$ cat config.mk
export PLATFORM = ihp-sg13g2
export DESIGN_NAME = td4_exec_unit
export DESIGN_NICKNAME = d
export VERILOG_FILES = /design/src/rtl/td4_pkg.sv /design/src/rtl/td4_decoder.sv /design/src/rtl/td4_exec_unit.sv
export SDC_FILE = /design/constraint.sdc
export NUM_CORES = 1
export LEC_CHECK = 0
export BUFFER_PORTS_ARGS = -buffer_cell sg13g2_buf_2
export CAP_MARGIN = 40
export CORE_MARGIN = 30
export CORE_UTILIZATION = 56
export CTS_CLUSTER_SIZE = 5
export DETAILED_ROUTE_END_ITERATION = 12
export PLACE_DENSITY = 0.82
export SYNTH_ARGS = -nofsm -noshare
export SYNTH_HDL_FRONTEND = slang
export SYNTH_SLANG_ARGS = --single-unit
$ cat constraint.sdc
create_clock -name CLK -period 2.7 [get_ports CLK]
set_input_delay 0.27 -clock CLK [delete_from_list [all_inputs] [get_ports CLK]]
set_output_delay 0.27 -clock CLK [all_outputs]
set_load 0.03 [all_outputs]
$ cat src/rtl/td4_pkg.sv
// Shared opcode, operand-select, load-enable and FSM encodings for the TD4 exec stage.
package td4_pkg;

    localparam logic [3:0] OP_ADD_A  = 4'b0000;
    localparam logic [3:0] OP_MOV_AB = 4'b0001;
    localparam logic [3:0] OP_IN_A   = 4'b0010;
    localparam logic [3:0] OP_MOV_A  = 4'b0011;
    localparam logic [3:0] OP_MOV_BA = 4'b0100;
    localparam logic [3:0] OP_ADD_B  = 4'b0101;
    localparam logic [3:0] OP_IN_B   = 4'b0110;
    localparam logic [3:0] OP_MOV_B  = 4'b0111;
    localparam logic [3:0] OP_OUT_B  = 4'b1001;
    localparam logic [3:0] OP_OUT_IM = 4'b1011;
    localparam logic [3:0] OP_JNC    = 4'b1110;
    localparam logic [3:0] OP_JMP    = 4'b1111;

    // Active-low register_4bit load enables: [0]=A [1]=B [2]=OUT [3]=PC
    localparam logic [3:0] LD_A    = 4'b1110;
    localparam logic [3:0] LD_B    = 4'b1101;
    localparam logic [3:0] LD_OUT  = 4'b1011;
    localparam logic [3:0] LD_PC   = 4'b0111;
    localparam logic [3:0] LD_NONE = 4'b1111;

    typedef enum logic [1:0] {SEL_A, SEL_B, SEL_IN, SEL_ZERO} sel_e;

    typedef enum logic {ST_RUN, ST_HALTED} state_e;

endpackage

$ cat src/rtl/td4_decoder.sv
// Opcode decode: picks the adder operand, the load enable, and flags PC-loading ops.
import td4_pkg::*;

module td4_decoder (
    input  logic [3:0] i_op,
    input  logic       i_carry,
    output sel_e       o_sel,
    output logic [3:0] o_load,
    output logic       o_is_jump,
    output logic       o_cout_en
);

    always_comb begin
        o_sel     = SEL_ZERO;
        o_load    = LD_NONE;
        o_is_jump = 1'b0;
        o_cout_en = 1'b1;
        case (i_op)
            OP_ADD_A:  begin o_sel = SEL_A;    o_load = LD_A;   end
            OP_MOV_AB: begin o_sel = SEL_B;    o_load = LD_A;   end
            OP_IN_A:   begin o_sel = SEL_IN;   o_load = LD_A;   end
            OP_MOV_A:  begin o_sel = SEL_ZERO; o_load = LD_A;   end
            OP_MOV_BA: begin o_sel = SEL_A;    o_load = LD_B;   end
            OP_ADD_B:  begin o_sel = SEL_B;    o_load = LD_B;   end
            OP_IN_B:   begin o_sel = SEL_IN;   o_load = LD_B;   end
            OP_MOV_B:  begin o_sel = SEL_ZERO; o_load = LD_B;   end
            OP_OUT_B:  begin o_sel = SEL_B;    o_load = LD_OUT; end
            OP_OUT_IM: begin o_sel = SEL_ZERO; o_load = LD_OUT; end
            OP_JMP:    begin o_load = LD_PC; o_is_jump = 1'b1; end
            // JNC only branches while carry is clear
            OP_JNC: begin
                o_load    = i_carry ? LD_NONE : LD_PC;
                o_is_jump = ~i_carry;
            end
            default:   o_cout_en = 1'b0;
        endcase
    end

endmodule

$ cat src/rtl/td4_exec_unit.sv
// TD4 decode/execute stage: operand mux, 4-bit adder, carry flag, halt FSM,
// input-port synchroniser and saturating retired-instruction counter.
import td4_pkg::*;

module td4_exec_unit #(
    parameter int SYNC_STAGES = 2,
    parameter int CNT_W       = 16
) (
    input  logic             CLK,
    input  logic             RST,
    input  logic [7:0]       INSTR,
    input  logic [3:0]       REG_A,
    input  logic [3:0]       REG_B,
    input  logic [3:0]       PC,
    input  logic [3:0]       IN_PORT,
    output logic [3:0]       LOAD,
    output logic [3:0]       IN_DATA,
    output logic             CARRY,
    output logic             HALT,
    output logic [CNT_W-1:0] RETIRED
);

    logic [3:0]       r_sync [SYNC_STAGES];
    logic             r_carry;
    logic [CNT_W-1:0] r_retired;
    state_e           r_state, w_state_next;

    sel_e       w_sel;
    logic [3:0] w_dec_load;
    logic       w_is_jump;
    logic       w_cout_en;
    logic [3:0] w_im;
    logic [3:0] w_operand;
    logic [4:0] w_sum;
    logic       w_cout;

    assign w_im = INSTR[3:0];

    td4_decoder u_dec (
        .i_op      (INSTR[7:4]),
        .i_carry   (r_carry),
        .o_sel     (w_sel),
        .o_load    (w_dec_load),
        .o_is_jump (w_is_jump),
        .o_cout_en (w_cout_en)
    );

    always_comb begin
        w_operand = 4'h0;
        case (w_sel)
            SEL_A:   w_operand = REG_A;
            SEL_B:   w_operand = REG_B;
            SEL_IN:  w_operand = r_sync[SYNC_STAGES-1];
            default: w_operand = 4'h0;
        endcase
    end

    assign w_sum  = {1'b0, w_operand} + {1'b0, w_im};
    assign w_cout = w_sum[4] & w_cout_en;

    always_ff @(posedge CLK) begin
        if (RST) begin
            for (int i = 0; i < SYNC_STAGES; i++) r_sync[i] <= 4'h0;
        end else begin
            r_sync[0] <= IN_PORT;
            for (int i = 1; i < SYNC_STAGES; i++) r_sync[i] <= r_sync[i-1];
        end
    end

    always_ff @(posedge CLK) begin
        if (RST) r_state <= ST_RUN;
        else     r_state <= w_state_next;
    end

    // Halt on a jump that actually lands on its own address
    always_comb begin
        w_state_next = r_state;
        if (r_state == ST_RUN && w_is_jump && w_im == PC)
            w_state_next = ST_HALTED;
    end

    always_comb begin
        LOAD    = w_dec_load;
        IN_DATA = w_sum[3:0];
        if (RST) begin
            LOAD    = LD_NONE;
            IN_DATA = 4'h0;
        end else if (r_state == ST_HALTED) begin
            LOAD    = LD_PC;
            IN_DATA = PC;
        end
    end

    always_ff @(posedge CLK) begin
        if (RST) begin
            r_carry   <= 1'b0;
            r_retired <= '0;
        end else if (r_state == ST_RUN) begin
            r_carry <= w_cout;
            if (r_retired != '1) r_retired <= r_retired + CNT_W'(1);
        end
    end

    assign CARRY   = r_carry;
    assign HALT    = (r_state == ST_HALTED);
    assign RETIRED = r_retired;

endmodule

After elaboration in Yosys (flattened, before gate mapping) --
Memories as Yosys holds them, arrays and structs flattened. Index checks and enable logic that the tools add are counted.
Storage, ports and cells: register bits after elaboration 18, memories 1, output and inout port bits 26, latch bits 0, ROM bits 0, word-level logic and storage cells 53, bits in writable memories 8
Memories:
- r_sync | depth 2, bits a word 4, read ports 2, clocked after Yosys merged registers in 0, write ports 2, RTL line td4_exec_unit.sv:23 | logic [3:0] r_sync [SYNC_STAGES];
Operators by class: $mul 0, reduce and logical (&&, ||, !) cells 12, $add $sub $neg 2, $lt $le $gt $ge 0, bitwise operators 5, shift operators 0, eq/ne operators 15, div/mod/pow operators 0, multiplexer cells 15
Operators with widths (number):
- 4-bit 2-to-1 mux | 7
- 4-bit case mux with 5 select lines | 1
- 16-bit by 1-bit adder with 16-bit output, second input constant | 1
- 4-bit by 3-bit equality test with 1-bit output, second input constant | 4
- 4-bit equality test, second input constant | 4
- 16-bit inequality test, second input constant | 1
- 4-bit case mux with 3 select lines | 1
- 12-bit OR reduction | 1
- 4-bit by 2-bit equality test with 1-bit output, second input constant | 2
- 4-bit OR reduction | 2
- 2-bit case mux with 3 select lines | 1
- 2-bit OR reduction | 3
- 4-bit by 4-bit adder with 5-bit output | 1
- 4-bit by 1-bit equality test with 1-bit output, second input constant | 1
- 4-bit equality test | 1
- 4-bit zero test | 1
- 1-bit 2-to-1 mux | 4
- 3-bit OR reduction | 1
- 2-bit by 1-bit equality test with 1-bit output, second input constant | 1
- 2-bit equality test, second input constant | 1
- 1-bit logical AND | 2
- 2-bit zero test | 1
- 1-bit NOT | 2
- 1-bit bitwise OR | 2
- 3 further kinds | 3

Longest topological paths before layout --
Gate-level depths: netlist of the first run.
depth after elaboration 8, mapped depth 6, depth with buffers taken out 6

Hierarchy --
A second synthesis of the first run with hierarchy kept.
Second synthesis, totals: cells, all modules 178, area, all modules 2843.0 um^2
By module, submodules not included:
- td4_exec_unit | instances 1, area each 2728.7 um^2, cells each 167, seq. area each 1273.7 um^2
- td4_decoder | instances 1, area each 114.3 um^2, cells each 11, seq. area each 0.0 um^2

Least setup slack after synthesis of the first run --
No wires, ideal clock.
kind input port to output port, from in INSTR[4], to out IN_DATA[3], stages on the path 6, path buffers 0, required time 2.430 ns, data arrival time 1.200 ns, path slack 1.230 ns, path through nor2b_1 > nand4_1 > a22oi_1 > or4_1 > a21o_1 > nand3_1
Between the ends: cells in the longest elaborated chain, start to end 8, elaborated cells on any way between the ends 18, those cells by class 1 x add/sub; 8 x eq/ne; 4 x mux; 5 x reduce/logical
Ends and longest elaborated chain:
- start, declared | RTL line td4_exec_unit.sv:11 | input logic [7:0] INSTR,
- 4-bit by 1-bit equality test with 1-bit output, or another cell as far along | RTL line td4_decoder.sv:18 | case (i_op)
- 3-bit OR reduction (no line) / 2-bit OR reduction (equally long branches)
- 2-bit case mux with 3 select lines (*) | RTL line td4_decoder.sv:18
- 2-bit equality test, or another cell as far along | RTL line td4_exec_unit.sv:50 | case (w_sel)
- 4-bit case mux with 3 select lines (*) | RTL line td4_exec_unit.sv:50
- 4-bit by 4-bit adder with 5-bit output (*) | RTL line td4_exec_unit.sv:58 | assign w_sum = {1'b0, w_operand} + {1'b0, w_im};
- 4-bit 2-to-1 mux (*) | RTL line td4_exec_unit.sv:88 | end else if (r_state == ST_HALTED) begin
- 4-bit 2-to-1 mux (*) | RTL line td4_exec_unit.sv:85 | if (RST) begin
- end, declared | RTL line td4_exec_unit.sv:17 | output logic [3:0] IN_DATA,
Mark *: on every way between the ends. The rest lies on a longest branch, timed or not.

Final worst setup path of the first run --
from in INSTR[5], to out IN_DATA[3]
Same word-level chain as after synthesis.

==> impl_metrics.ini, run 1 <==
[pwr]
clkPwrFrac_pct = 18.9
vdd_ir_drop_max_mv = 2.10
total_leakage_power_nw = 90.8
power.share.sequential_pct = 69.6
intPower_w = 0.000642
powerDensity_nw_per_um2 = 219
switching_share_pct = 17.0
power_switching_w = 0.000131
p_comb_share_pct = 11.5

[die]
die_h_um = 131
ios = 52
num_rows = 18
num_tap_cells = 0
core_area_um2 = 4770
die_x_um = 131
dieArea_um2 = 17000
start_util_pct = 58.4

[setup_path]
crit_top_cell = buf_2
r2r_start = RETIRED[0]
cp_top_family = simple AND/OR/NAND/NOR gates
critPathLaunchType = input pin
worst-setup-path-type = input pin to output pin
timing.rr.end = RETIRED[12]
end_kind = output pin
cpPeakStageDelay_ps = 220
crit_buf_inv = 2
worst-r2r-cell-count = 6
cp.arrival_ps = 1370
critPathMaxFanout = 6
crit_required_ps = 2430
crit_chain = buf_2 -> nor2b_1 -> nand4_1 -> a22oi_1 -> or4_1 -> a21o_1 -> nand3_1 -> buf_2
r2r_slack_ps = 1320
slowest_stage = nand4_1

[synth]
netlist_instances = 173
synth.most_common_cell = dfrbpq_1
synth.ff_latch_count = 26
synth_top_area_share_pct = 45.7
avgSynthCellArea_um2 = 16.1
yosys-top-cells-area = dfrbpq_1 46%, xor2_1 5.2%, nor2_1 4.9%
synth.top_cells.by_count = 26 x dfrbpq_1, 19 x nor2_1, 15 x nand2_1
ys_types = 30
synth.cell_area_um2 = 2790
synth_top_area_cell = dfrbpq_1
synthFlopType = dfrbpq_1
ys_warn_count = 1
yosysSeqAreaShare_pct = 45.7

[finish]
multiInputGateArea_um2 = 1440
drive_gt1_share_pct = 23.6
fillers = 244
final_cell_area_um2 = 3530
ff_latch_area_um2 = 1270
diodes = 0
final_nets = 284
area_growth_pct = 26.6

[clock_network]
clkSlewWorstSetupHoldPaths_ps = 50
insertion_delay_ps = 190
cts_root_buf = buf_4
cts_buffers = 5
cts_setup_buffers = 0
clock_path_buffers = 2
post_cts_resize_count = 0
cts_tree = built
cts_hold_buf = 0
cts_num_sinks = 26
cts_max_level = 2

[timing]
setup_viol = 0
slew-limit-headroom_pct = 90.8
drv_fanout = 0
finalMaxSlewViolations = 0
tightest_slew_ps = 230
period_needed_ps = 1640
tns_ps = 0
hold_viol = 0
grt_setup_unrepaired = no
post-route-period-util_pct = 60.8
hold_ws_ps = 227
layout_setup_ws_ps = 1060
skew_ps = 5.32
fmax_ghz = 0.609

[detailed_routing]
antenna_left = 0
route.detailed.drc = 0
drt-wirelength-per-cell_um = 22.3
dr_total_vias = 1366
drt-total-wl_um = 5760
drtPass1Iterations = 4
post_drt_via_cell_ratio = 5.29
drtIter0Drc = 47

[global_routing]
grt_pass1_wl_um = 9100
first_global_vias = 1417
gr-total-overflow = 0
antenna_found_initial = 0
gr-usage-all-layers_pct = 4.69
grt_start_max_net_pins = 9

[flow_run]
drv_cap = 0

[placed_design]
gp_congestion = 0.551
post_dp_cell_area_um2 = 3450
port_buffers = 51
place_hpwl_um = 4900
dpl_worst_slack_ps = 1090

[status]
run_status = complete, no violations

[worst_hold_path]
hold_end = r_sync[0][0]
hold_class = input pin to flip-flop
hp-start = IN_PORT[0]
min_path_cells = 2
logic make-up after synthesis:
kind of cell,count (synthesis),synth area share (%)
simple gates,90,30.7
flops,26,45.7
compound gates,21,7.61
xor+xnor,18,9.38
buf+inv,11,2.41
mux,6,3.91
other cells,1,0.260
state kept, by name, indices dropped and copies added (netlist names):
name,count
r_sync,8
HALT,1
CARRY,1
RETIRED,16
worst max path at each step:
stage / start / end / slack (ps) / cells after the start
final: INSTR[5] / IN_DATA[3] / 1060 / 8
after global routing: INSTR[5] / IN_DATA[3] / 960 / 8
after detailed placement: INSTR[5] / IN_DATA[3] / 1090 / 8
after floorplan: INSTR[4] / IN_DATA[3] / 1230 / 6
after CTS: INSTR[5] / IN_DATA[3] / 1080 / 8
after global placement: INSTR[5] / IN_DATA[3] / 1120 / 8
worst reg2reg max path, delay by kind of cell (launching register included):
family | cells | stage delay, ps
xor gates and xnor gates | 1 | 120
DFF | 1 | 250
and+or+nand+nor | 5 | 890
cell type report:
cell class | count | share of cell area (%)
Inverter | 7 | 1.08
Clock inverter | 2 | 0.308
Timing Repair Buffer | 57 | 14.3
Sequential cell | 26 | 36.1
Tie cell | 26 | 5.35
Clock buffer | 5 | 2.06
Multi-Input combinational cell | 135 | 40.8
cell usage in the layout (no fill, tap or decap), types with 3 or more instances in the layout:
cell type  instances
xor2_1            10
buf_2             51
nand4_1            9
nor2b_1           11
nand3_1           12
and3_1             3
nand3b_1           4
nor2_1            19
nor3_1             5
a21oi_1           12
mux2_1             6
dfrbpq_1          26
inv_1              9
buf_1              6
buf_4              5
xnor2_1            8
nand2_1           15
tiehi             26
o21ai_1            3
per-layer routing:
layer   part of all wire, %  vias up  track usage (%)  wire length (um)
Metal5                    0        -                0                 0
Metal1                    -      770                -                 -
Metal2                   55      578             11.6              3170
Metal4                  1.3        0                0                75
Metal3                   44       18             7.62              2520
per-stage QoR:
stage	cells	util, %	power (W)
3_3_place_gp	251	72.3	0.000632
6_report	258	74.0	0.000773
4_1_cts	258	74.0	0.000779
5_1_grt	258	74.0	0.000800
2_1_floorplan	198	-	0.000598
3_5_place_dp	251	72.3	0.000634
power groups by stage:
stage	Combinational (W)	Clock, W	Sequential (W)
CTS	0.0000890	0.000152	0.000538
global route	0.0000987	0.000163	0.000538
detailed placement	0.0000887	0	0.000545
floorplan	0.0000494	0	0.000549
finish	0.0000889	0.000146	0.000538
global placement	0.0000877	0	0.000545
No activity file was read; power rests on OpenSTA's default activity.
==> run 2: changes to the inputs <==
Settings changed: CORE_ASPECT_RATIO set to 1.5, CORE_UTILIZATION 56 to 47, PLACE_DENSITY 0.82 to 0.73.
Clock period 2.7 ns to 1.4 ns, I/O delays scaled along.
==> impl_metrics.ini, run 2 (synthesis gave the netlist of run 1 again) <==
[status]
run_status = complete, no violations

[global_routing]
grt_pass1_wl_um = 9400
first_global_vias = 1404
antenna_found_initial = 0
gr-total-overflow = 0
grt_start_max_net_pins = 9
gr-usage-all-layers_pct = 4.57

[placed_design]
port_buffers = 51
place_hpwl_um = 5420
dpl_worst_slack_ps = 33.2
gp_congestion = 0.572

[pwr]
clkPwrFrac_pct = 18.9
powerDensity_nw_per_um2 = 416
p_comb_share_pct = 12.7
power.share.sequential_pct = 68.4
switching_share_pct = 17.6
total_leakage_power_nw = 140
power_switching_w = 0.000266
vdd_ir_drop_max_mv = 7.51
intPower_w = 0.00125

[die]
num_rows = 24
num_tap_cells = 0
die_h_um = 154
core_area_um2 = 5660
start_util_pct = 49.2
dieArea_um2 = 19000
ios = 52
die_x_um = 123

[clock_network]
cts_tree = built
cts_max_level = 2
cts_hold_buf = 0
clkSlewWorstSetupHoldPaths_ps = 40
cts_root_buf = buf_4
cts_num_sinks = 26
insertion_delay_ps = 190
clock_path_buffers = 2
cts_buffers = 5

[setup_path]
critPathLaunchType = flip-flop
worst-setup-path-type = flip-flop to output pin
crit_required_ps = 1260
end_kind = output pin
cp.arrival_ps = 1230
critPathMaxFanout = 3

[finish]
area_growth_pct = 30.5
layout_commonest_cell = buf_2
final_nets = 292
fillers = 319
largest_reg_flops = 16
ff_latch_area_um2 = 1270
multiInputGateArea_um2 = 1480
final_cell_mix = 50 x buf_2, 26 x dfrbpq_1, 26 x tiehi
diodes = 0
drive_gt1_share_pct = 25.6

[timing]
slew-limit-headroom_pct = 90.2
period_needed_ps = 1370
skew_ps = 2.91
layout_setup_ws_ps = 30.0
setup_viol = 0
fmax_ghz = 0.730
hold_viol = 0
finalMaxSlewViolations = 0
tightest_slew_ps = 247
drv_fanout = 0
tns_ps = 0
grt_setup_unrepaired = yes
post-route-period-util_pct = 97.9

[flow_run]
drv_cap = 0

[detailed_routing]
drt-metal2-wl_um = 3350
wl_metal4_um = 327
drt-wirelength-per-cell_um = 24.3
antenna_left = 0
route.detailed.drc = 0
drtIter0Drc = 78
post_drt_via_cell_ratio = 5.49
wl_metal3_um = 2780
drtPass1Iterations = 4
dr_total_vias = 1460
drt-total-wl_um = 6460

[worst_hold_path]
hold_class = input pin to flip-flop
-- run 2: cell types whose count changed in the layout (fill, tap and decap cells not counted), sizes merged --
cell  previous run  this run
buf             62        70
-- run 2: worst paths after layout --
| path | startpoint | endpoint | slack [ps] | depth (start not counted) |
|---|---|---|---|---|
| worst max-delay path | r_sync[0][4] | IN_DATA[2] | 30 | 8 |
| worst min-delay path | IN_PORT[0] | r_sync[0][0] | 100 | 2 |
| worst max register to register | RETIRED[2] | RETIRED[12] | 90 | 6 |
| worst min register to register | r_sync[0][0] | r_sync[0][4] | 260 | 1 |
-- run 2: area by class of cell --
class,instances,share of cell area (%)
Timing Repair Buffer,65,15.9
Sequential cell,26,35.0
Clock buffer,5,2.00
Clock inverter,2,0.299
Inverter,7,1.05
Tie cell,26,5.19
Multi-Input combinational cell,135,40.5
-- run 2: what timing repair did --
action,in CTS,in global routing
setup buffers,0,6
endpoints found under the setup margin,0,3
resized for setup,0,9
-- run 2: per-stage QoR --
stage	cell area, um^2	util, %	cells	hold WS [ps]	total power (W)
after global routing	3640	64.3	266	86.2	0.00157
final	3640	64.3	266	101	0.00151
after floorplan	2970	-	198	230	0.00115
after global placement	3460	61.1	253	248	0.00123
after detailed placement	3460	61.1	253	249	0.00123
after CTS	3540	62.6	260	89.0	0.00152
-- run 2: routing by layer --
| layer | share of wire [%] | GRT usage, % | up-vias |
|---|---|---|---|
| Metal1 | - | - | 783 |
| Metal2 | 52 | 11.5 | 643 |
| Metal3 | 43 | 7.13 | 34 |
| Metal4 | 5.1 | 0.220 | 0 |
| Metal5 | 0 | 0 | - |
-- run 2: power by group through the flow --
stage / logic (W) / clock network (W) / registers, W
after floorplan: 0.0000952 / 0 / 0.00106
after global placement: 0.000178 / 0 / 0.00105
after detailed placement: 0.000180 / 0 / 0.00105
after CTS: 0.000180 / 0.000303 / 0.00103
after global routing: 0.000208 / 0.000327 / 0.00103
final: 0.000192 / 0.000287 / 0.00103
-- run 2: worst max-delay path, cell delays in order, from the launching register on --
cell and delay (ps):
dfrbpq_1 180, mux2_1 100, nand3_1 150, a22oi_1 150, buf_1 110, nor3_2 40, mux2_1 140, a21oi_2 90
buf_8 100
==> run 3: changes to the inputs <==
Settings changed: BUFFER_PORTS_ARGS -buffer_cell sg13g2_buf_2 to unset, CORE_ASPECT_RATIO 1.5 to unset, CORE_UTILIZATION 47 to 56, CTS_BUF_LIST set to sg13g2_buf_4 sg13g2_buf_8 sg13g2_buf_16, DONT_BUFFER_PORTS set to 1.
==> impl_metrics.ini, run 3 (synthesis gave the netlist of run 1 again) <==
[clock_network]
cts_root_buf = buf_4
cts_buffers = 5
insertion_delay_ps = 200
cts_max_level = 2
cts_num_sinks = 26
cts_tree = built
clkSlewWorstSetupHoldPaths_ps = 50
clock_path_buffers = 2

[placed_design]
place_inst = 218
place_hpwl_um = 4910
dpl_worst_slack_ps = 99.3
gp_congestion = 0.513
port_buffers = 0

[die]
die_x_um = 131
num_tap_cells = 0
core_area_um2 = 4770
num_rows = 18
dieArea_um2 = 17000
ios = 52
start_util_pct = 58.4
die_h_um = 131

[global_routing]
antenna_found_initial = 0
first_global_vias = 1297
grt_pass1_wl_um = 8860
grt_start_max_net_pins = 33
gr-usage-all-layers_pct = 4.65
gr-total-overflow = 0

[setup_path]
critPathMaxFanout = 3
end_kind = output pin
crit_required_ps = 1260
cp.arrival_ps = 1250
worst-setup-path-type = flip-flop to output pin
critPathLaunchType = flip-flop

[detailed_routing]
antenna_left = 0
post_drt_via_cell_ratio = 5.85
drt-wirelength-per-cell_um = 26.8
wl_metal3_um = 2430
route.detailed.drc = 0
drt-total-wl_um = 6150
wl_metal4_um = 171
drtPass1Iterations = 4
dr_total_vias = 1340
drt-metal2-wl_um = 3540
drtIter0Drc = 90

[pwr]
p_total_w = 0.00148
powerDensity_nw_per_um2 = 452
total_leakage_power_nw = 108
vdd_ir_drop_max_mv = 3.01

[timing]
slew-limit-headroom_pct = 87.9
hold_ws_ps = 30.3
layout_setup_ws_ps = 10.7
setup_viol = 0
tightest_slew_ps = 302
period_needed_ps = 1390
finalMaxSlewViolations = 0
hold_viol = 0
post-route-period-util_pct = 99.2
skew_ps = 4.46
fmax_ghz = 0.720
drv_fanout = 1
grt_setup_unrepaired = yes

[status]
run_status = finished, violations left
violations = max-fanout violations

[finish]
final_cell_mix = 26 x dfrbpq_1, 26 x tiehi, 22 x buf_1
final_nets = 255
diodes = 0
largest_reg_flops = 16
final_cells = 229
final_util_pct = 68.6
drive_gt1_share_pct = 5.68
area_growth_pct = 17.3

[flow_run]
drv_cap = 0

[worst_hold_path]
hold_class = input pin to flip-flop
-- run 3: cell types whose count changed in the layout (fill, tap and decap cells not counted), moves of 2 or more --
| cell | change |
|---|---|
| a21oi_1 | +4 |
| buf_1 | +8 |
| dlygate4sd3_1 | +3 |
| buf_2 | -49 |
| a21oi_2 | -4 |
| buf_4 | +2 |
-- run 3: stage by stage --
stage               instance area [um^2]  setup TNS [ps]
detailed placement                  3120               0
global route                        3270            -161
floorplan                           2970               0
global placement                    3120               0
CTS                                 3210           -5.63
finish                              3270               0
-- run 3: final cells by class --
type / instances / area, um^2
fill: 240 / 1500
multi-input combinational: 135 / 1440
sequential: 26 / 1270
timing repair buffer: 28 / 247
tie: 26 / 189
clock buffer: 5 / 72.6
inverter: 7 / 38.1
clock inverter: 2 / 10.9
-- run 3: power by group --
part	internal [W]	switching, W
Sequential	0.00103	0.00000753
Combinational	0.0000596	0.0000902
Clock	0.000136	0.000158
Total	0.00122	0.000255
-- run 3: critical path, cell delays in order, from the launching register on --
cell      delay, ps
dfrbpq_1        190
mux2_1          130
nand3_1          70
a22oi_1          80
nor3_1          170
mux2_1          200
a21oi_1          90
buf_4           120
-- run 3: per-layer routing --
metal	track usage, %	part of all wire, %
Metal5	0	0.13
Metal4	0	2.8
Metal3	6.79	39
Metal2	12.5	58
-- run 3: worst paths after layout --
| check | start | end | slack [ps] | cells past startpoint |
|---|---|---|---|---|
| max reg2reg | RETIRED[3] | RETIRED[12] | 120 | 6 |
| max | r_sync[0][4] | IN_DATA[2] | 10 | 7 |
| min | IN_PORT[0] | r_sync[0][0] | 30 | 1 |
| min reg2reg | r_sync[0][0] | r_sync[0][4] | 260 | 1 |
-- run 3: what timing repair did --
action / 4_1_cts / 5_1_grt
setup buffers: 0 / 1
endpoints found under the setup margin: 2 / 3
resized for setup: 0 / 2
hold endpoints to repair: 0 / 14
pin swaps: 3 / 1
hold buffers: 0 / 3
